==> src/rtl/fetch_stage_pkg.sv <==
// Shared control encodings for the fetch stage and the decoder.
//   npc_op_e      : next-PC select driven by control for the ID instruction
//   RESET_PC      : PC value loaded by reset
//   ifid_t        : IF/ID pipeline register contents
//   branch_offset : sign-extended, word-scaled branch displacement
package fetch_stage_pkg;

   typedef enum logic [1:0] {
      NPC_PLUS4  = 2'b00,
      NPC_BRANCH = 2'b01,
      NPC_JUMP   = 2'b10,
      NPC_REG    = 2'b11
   } npc_op_e;

   localparam logic [31:0] RESET_PC = 32'h0000_3000;
   localparam logic [31:0] NOP_INSTR = 32'h0000_0000;

   typedef struct packed {
      logic [31:0] instr;
      logic [31:0] pc4;
      logic        valid;
   } ifid_t;

   localparam ifid_t IFID_BUBBLE = '{instr: NOP_INSTR, pc4: 32'h0, valid: 1'b0};

   function automatic logic [31:0] branch_offset(input logic [15:0] imm);
      return {{14{imm[15]}}, imm, 2'b00};
   endfunction

endpackage

==> src/rtl/fetch_stage_npc_sel.sv <==
// Combinational next-PC mux and target arithmetic.
//   pc_i           : current PC
//   id_pc4_i       : PC+4 of the instruction in ID
//   id_instr_idx_i : low 26 bits of the ID instruction (jump index / branch imm)
//   npc_op_i       : next-PC select
//   jr_word_i      : register jump target, word address bits [31:2]
//   pc_plus4_o     : pc_i + 4 (sequential fetch)
//   npc_o          : selected next PC
// All arithmetic wraps modulo 2^32.
module npc_sel
   import fetch_stage_pkg::*;
(
   input  logic [31:0] pc_i,
   input  logic [31:0] id_pc4_i,
   input  logic [25:0] id_instr_idx_i,
   input  npc_op_e     npc_op_i,
   input  logic [29:0] jr_word_i,
   output logic [31:0] pc_plus4_o,
   output logic [31:0] npc_o
);

   logic [31:0] branch_tgt;
   logic [31:0] jump_tgt;

   assign pc_plus4_o = pc_i + 32'd4;
   assign branch_tgt = id_pc4_i + branch_offset(id_instr_idx_i[15:0]);
   // Jumps stay inside the 256 MB region of the delay-slot-free ID PC+4.
   assign jump_tgt   = {id_pc4_i[31:28], id_instr_idx_i, 2'b00};

   always_comb begin
      npc_o = pc_plus4_o;
      case (npc_op_i)
         NPC_PLUS4:  npc_o = pc_plus4_o;
         NPC_BRANCH: npc_o = branch_tgt;
         NPC_JUMP:   npc_o = jump_tgt;
         NPC_REG:    npc_o = {jr_word_i, 2'b00};
         default:    npc_o = pc_plus4_o;
      endcase
   end

endmodule

==> src/rtl/fetch_stage.sv <==
// Instruction-fetch stage: PC register, instruction-memory address, IF/ID
// pipeline register and redirect/stall priority. No branch delay slot; a
// taken redirect flushes the wrong-path fetch into a bubble.
//   clk         : rising-edge clock
//   rstn        : synchronous active-low reset
//   stall       : load-use hold, freezes PC and IF/ID
//   npc_op      : next-PC select for the instruction in ID
//   jr_target   : forwarded rs value for jr/jalr
//   im_dout     : instruction word at im_addr (asynchronous read)
//   im_addr     : current PC
//   id_instr    : IF/ID instruction
//   id_pc4      : IF/ID PC+4 (also the link value)
//   id_valid    : IF/ID holds a real instruction
//   jr_misalign : one-cycle pulse on a REG redirect with nonzero target[1:0]
module fetch_stage
   import fetch_stage_pkg::*;
(
   input  logic        clk,
   input  logic        rstn,
   input  logic        stall,
   input  logic [1:0]  npc_op,
   input  logic [31:0] jr_target,
   input  logic [31:0] im_dout,
   output logic [31:0] im_addr,
   output logic [31:0] id_instr,
   output logic [31:0] id_pc4,
   output logic        id_valid,
   output logic        jr_misalign
);

   logic [31:0] pc_q, pc_d;
   ifid_t       ifid_q, ifid_d;
   logic        jr_mis_q, jr_mis_d;

   npc_op_e     op;
   logic        redirect;
   logic [31:0] pc_plus4;
   logic [31:0] npc;

   assign op = npc_op_e'(npc_op);
   // Bubbles carry a don't-care npc_op, so only a valid ID instruction redirects.
   assign redirect = ifid_q.valid & (op != NPC_PLUS4) & ~stall;

   npc_sel u_npc_sel (
      .pc_i           (pc_q),
      .id_pc4_i       (ifid_q.pc4),
      .id_instr_idx_i (ifid_q.instr[25:0]),
      .npc_op_i       (op),
      .jr_word_i      (jr_target[31:2]),
      .pc_plus4_o     (pc_plus4),
      .npc_o          (npc)
   );

   always_comb begin
      pc_d     = pc_q;
      ifid_d   = ifid_q;
      jr_mis_d = 1'b0;
      if (stall) begin
         pc_d   = pc_q;
         ifid_d = ifid_q;
      end else if (redirect) begin
         pc_d     = npc;
         ifid_d   = IFID_BUBBLE;
         jr_mis_d = (op == NPC_REG) & (jr_target[1:0] != 2'b00);
      end else begin
         pc_d         = pc_plus4;
         ifid_d.instr = im_dout;
         ifid_d.pc4   = pc_plus4;
         ifid_d.valid = 1'b1;
      end
   end

   always_ff @(posedge clk) begin
      if (!rstn) begin
         pc_q     <= RESET_PC;
         ifid_q   <= IFID_BUBBLE;
         jr_mis_q <= 1'b0;
      end else begin
         pc_q     <= pc_d;
         ifid_q   <= ifid_d;
         jr_mis_q <= jr_mis_d;
      end
   end

   assign im_addr     = pc_q;
   assign id_instr    = ifid_q.instr;
   assign id_pc4      = ifid_q.pc4;
   assign id_valid    = ifid_q.valid;
   assign jr_misalign = jr_mis_q;

endmodule

==> config.mk <==
export PLATFORM = ihp-sg13g2
export DESIGN_NAME = fetch_stage
export DESIGN_NICKNAME = d
export VERILOG_FILES = /design/src/rtl/fetch_stage_pkg.sv /design/src/rtl/fetch_stage_npc_sel.sv /design/src/rtl/fetch_stage.sv
export SDC_FILE = /design/constraint.sdc
export NUM_CORES = 1
export LEC_CHECK = 0
export BUFFER_PORTS_ARGS = -buffer_cell sg13g2_buf_2
export CORE_MARGIN = 20
export CORE_UTILIZATION = 55
export DETAILED_ROUTE_END_ITERATION = 10
export PLACE_DENSITY = 0.8
export SYNTH_ARGS = -nofsm -noshare
export SYNTH_HDL_FRONTEND = slang
export SYNTH_HIERARCHICAL = 1
export SYNTH_SLANG_ARGS = --single-unit
==> constraint.sdc <==
create_clock -name clk -period 2.5 [get_ports clk]
set_input_delay 0.25 -clock clk [delete_from_list [all_inputs] [get_ports clk]]
set_output_delay 0.25 -clock clk [all_outputs]
set_load 0.01 [all_outputs]
==> results.yml <==
outcome:
  status: "complete, but fails checks"
  violations: "max-fanout violations"
global_routing:
  grt_pass1_vias: 7114
  antenna_found_initial: 0
  grt_pass1_wl_um: 47300
  overflow: 0
  grt_max_degree: 17
  grt_usage_pct: 10.5
detailed_routing:
  drcViolationCount: 0
  dr.pass1.iters: 5
  dr.first_iter.drc_count: 460
  drt-vias-per-instance: 5.88
  ant_nets: 0
  wl_per_cell_um: 25.4
  vias: 7185
  drt-total-wl_um: 31000
logic_synthesis:
  avgSynthCellArea_um2: 15.1
  syn_inst: 908
  synth_area_um2: 13700
  synth.top_cell.area_share_pct: 34.9
  synth_area_leader_cell: "dfrbpq_1"
  synth-seq-cells: 98
  synth.area.top_cells: "dfrbpq_1 35%, mux4_1 6.9%, nor2b_1 6.9%"
  yosysWarnings: 4
  ys_seq_area_share_pct: 34.9
  ys_types: 37
floorplan:
  dieArea_um2: 39200
  tap_cells: 0
  start_util_pct: 56.2
  die_y_um: 198
  die_width_um: 198
  io_pins: 167
  coreArea_um2: 24500
  rows: 41
timing:
  slew-limit-headroom_pct: 76.0
  finalCritPeriodShare_pct: 93.1
  fin_skew_ns: 0.00855
  finalSetupViolations: 0
  max_freq_mhz: 430
  worstMarginPinSlew_ns: 0.602
  hold_ws_ns: 0.164
  finalHoldViolCount: 0
  drv_fanout: 1
  period_needed_ns: 2.33
  fin_tns_setup_ns: 0
  drv_slew: 0
critical_path:
  r2r-end: "im_addr[20]$_SDFFE_PN0N_"
  reg2regPathDepth: 16
  slowest_stage: "dfrbpq_1"
  worstSetupPathDepth: 16
  critPathMaxStageDelay_ns: 0.22
  critical_path_class: "reg2reg"
  cp_max_fo: 6
  cp_num_buf_inv: 3
  cp-end-kind: "flop"
  crit_arrival_ns: 2.52
  cp.required_ns: 2.69
  crit_family: "compound AO/OA/AOI/OAI gates"
  crit_path_start_kind: "flop"
  r2r_setup_slack_ns: 0.17
  crit_chain: "nor2_1 -> a21oi_2 -> a221oi_1 -> buf_2 -> o21ai_1 -> a221oi_1 -> buf_1 -> o21ai_1 -> and2_2 -> buf_2 -> a21oi_1 -> mux2_1 -> xnor2_1 -> mux4_1 -> nor3_1 -> nor3_1"
  timing.rr.start: "id_instr[1]$_SDFFE_PN0N_"
cells_and_area:
  fin_cells: 1222
  seq_area_um2: 4800
  drive_above_1_share_pct: 17.8
  area_delta_synth_final_pct: 19.8
  final_cell_mix: "171 x buf_2, 105 x nor2b_1, 102 x buf_1, 98 x dfrbpq_1, 98 x tiehi"
  multiInputGateArea_um2: 7680
  n_antenna_cell: 0
  fin_util_pct: 67.3
  fin_nets: 1279
  final_area_um2: 16500
  fillers: 1302
  final_common_cell: "buf_2"
clock_tree:
  numCtsBuffers: 17
  clock_path_buffers: 2
  cts_tree: "done"
  clock_latency_ns: 0.31
  ctsHtreeMaxLevel: 4
  hold_buffers: 0
  cts.sinks: 98
  root_buffer: "buf_8"
  clkTransAtPathRegs_ns: 0.03
min_path:
  hold-path-endpoint: "id_instr[16]$_SDFFE_PN0N_"
  hold-path-cell-count: 2
  holdCritStartpoint: "rstn"
  hp-class: "in2reg"
place:
  dp.cells: 1188
  gp_congestion: 0.559
  placed_area_um2: 15600
  portBuffers: 166
  dp_hpwl_um: 24900
pwr:
  powerDensity_nw_per_um2: 269
  ir_worst_vdd_mv: 9.09
  leakagePower_uw: 0.582
flow_run:
  drv_cap: 0
-- cells in the mapped netlist --
cell / n
nor2b_1: 105
dfrbpq_1: 98
nor2_1: 75
o21ai_1: 67
a22oi_1: 55
and2_1: 54
nor3_1: 50
xnor2_1: 47
nand2_1: 41
a21oi_1: 39
buf_1: 34
inv_1: 28
buf_2: 27
mux4_1: 25
nor3_2: 22
xor2_1: 22
nand3_1: 21
buf_8: 17
nand2b_1: 10
nand4_1: 9
mux2_1: 8
nor4_1: 8
and4_1: 7
or2_1: 7
a221oi_1: 6
and3_1: 6
buf_4: 6
a21o_1: 3
buf_16: 3
a21oi_2: 1
inv_2: 1
nand2_2: 1
nand3b_1: 1
nor2_2: 1
or3_1: 1
or4_1: 1
tiehi: 1
-- report_power, final --
part / internal, µW / total (µW) / switching (µW)
clock network: 976 / 1480 / 505
registers: 2230 / 2310 / 78.4
logic: 308 / 643 / 334
-- how the worst max path moves through the flow --
stage | to | from
detailed placement | im_addr[27]$_SDFFE_PN0N_ | id_pc4[2]$_SDFFE_PN0N_
global route | im_addr[29]$_SDFFE_PN0N_ | id_instr[4]$_SDFFE_PN0N_
floorplan | im_addr[31]$_SDFFE_PN0N_ | im_addr[2]$_SDFFE_PN0N_
global placement | im_addr[27]$_SDFFE_PN0N_ | id_pc4[2]$_SDFFE_PN0N_
CTS | im_addr[27]$_SDFFE_PN0N_ | id_pc4[2]$_SDFFE_PN0N_
finish | im_addr[20]$_SDFFE_PN0N_ | id_instr[1]$_SDFFE_PN0N_
-- area by class of cell --
cell class / instances / share of cell area [%]
clock inverters: 14 / 0.463
multi-input cells: 693 / 46.6
clock buffers: 17 / 4.55
inverters: 29 / 0.970
repair buffers: 273 / 13.9
flip-flops and latches: 98 / 29.2
tie cells: 98 / 4.32
-- repair_timing --
action	CTS	global route
setup buffers	0	3
gates resized for setup	0	3
setup endpoints to repair	0	9
-- metal layers --
metal	part of all wire [%]	global-route usage, %	wire [µm]
Metal2	52	25.7	16100
Metal5	0.090	0	28
Metal4	2.6	0.183	809
Metal3	45	17.0	14100
-- state kept, by name, indices dropped and copies added (netlist names) --
signal       count
im_addr         32
id_valid         1
id_instr        32
id_pc4          32
jr_misalign      1
-- cell families (layout without fill, tap and decap cells) --
family | Yosys count | count (layout) | share of synthesized area (%)
xor gates and xnor gates | 69 | 69 | 7.29
other | 1 | 98 | 0.0528
DFF | 98 | 98 | 34.9
and+or+nand+nor | 420 | 420 | 28.1
muxes | 33 | 33 | 7.98
AOI/OAI and AO/OA | 171 | 171 | 12.4
buffers and inverters | 116 | 333 | 9.28
-- metrics by stage --
step,power [µW],setup slack [ns]
2_1_floorplan,2790,0.332
3_3_place_gp,2950,0.160
3_5_place_dp,2960,0.0864
4_1_cts,4450,0.0759
5_1_grt,4590,-0.0159
6_report,4430,0.174
(Power assumes the default switching activity.)
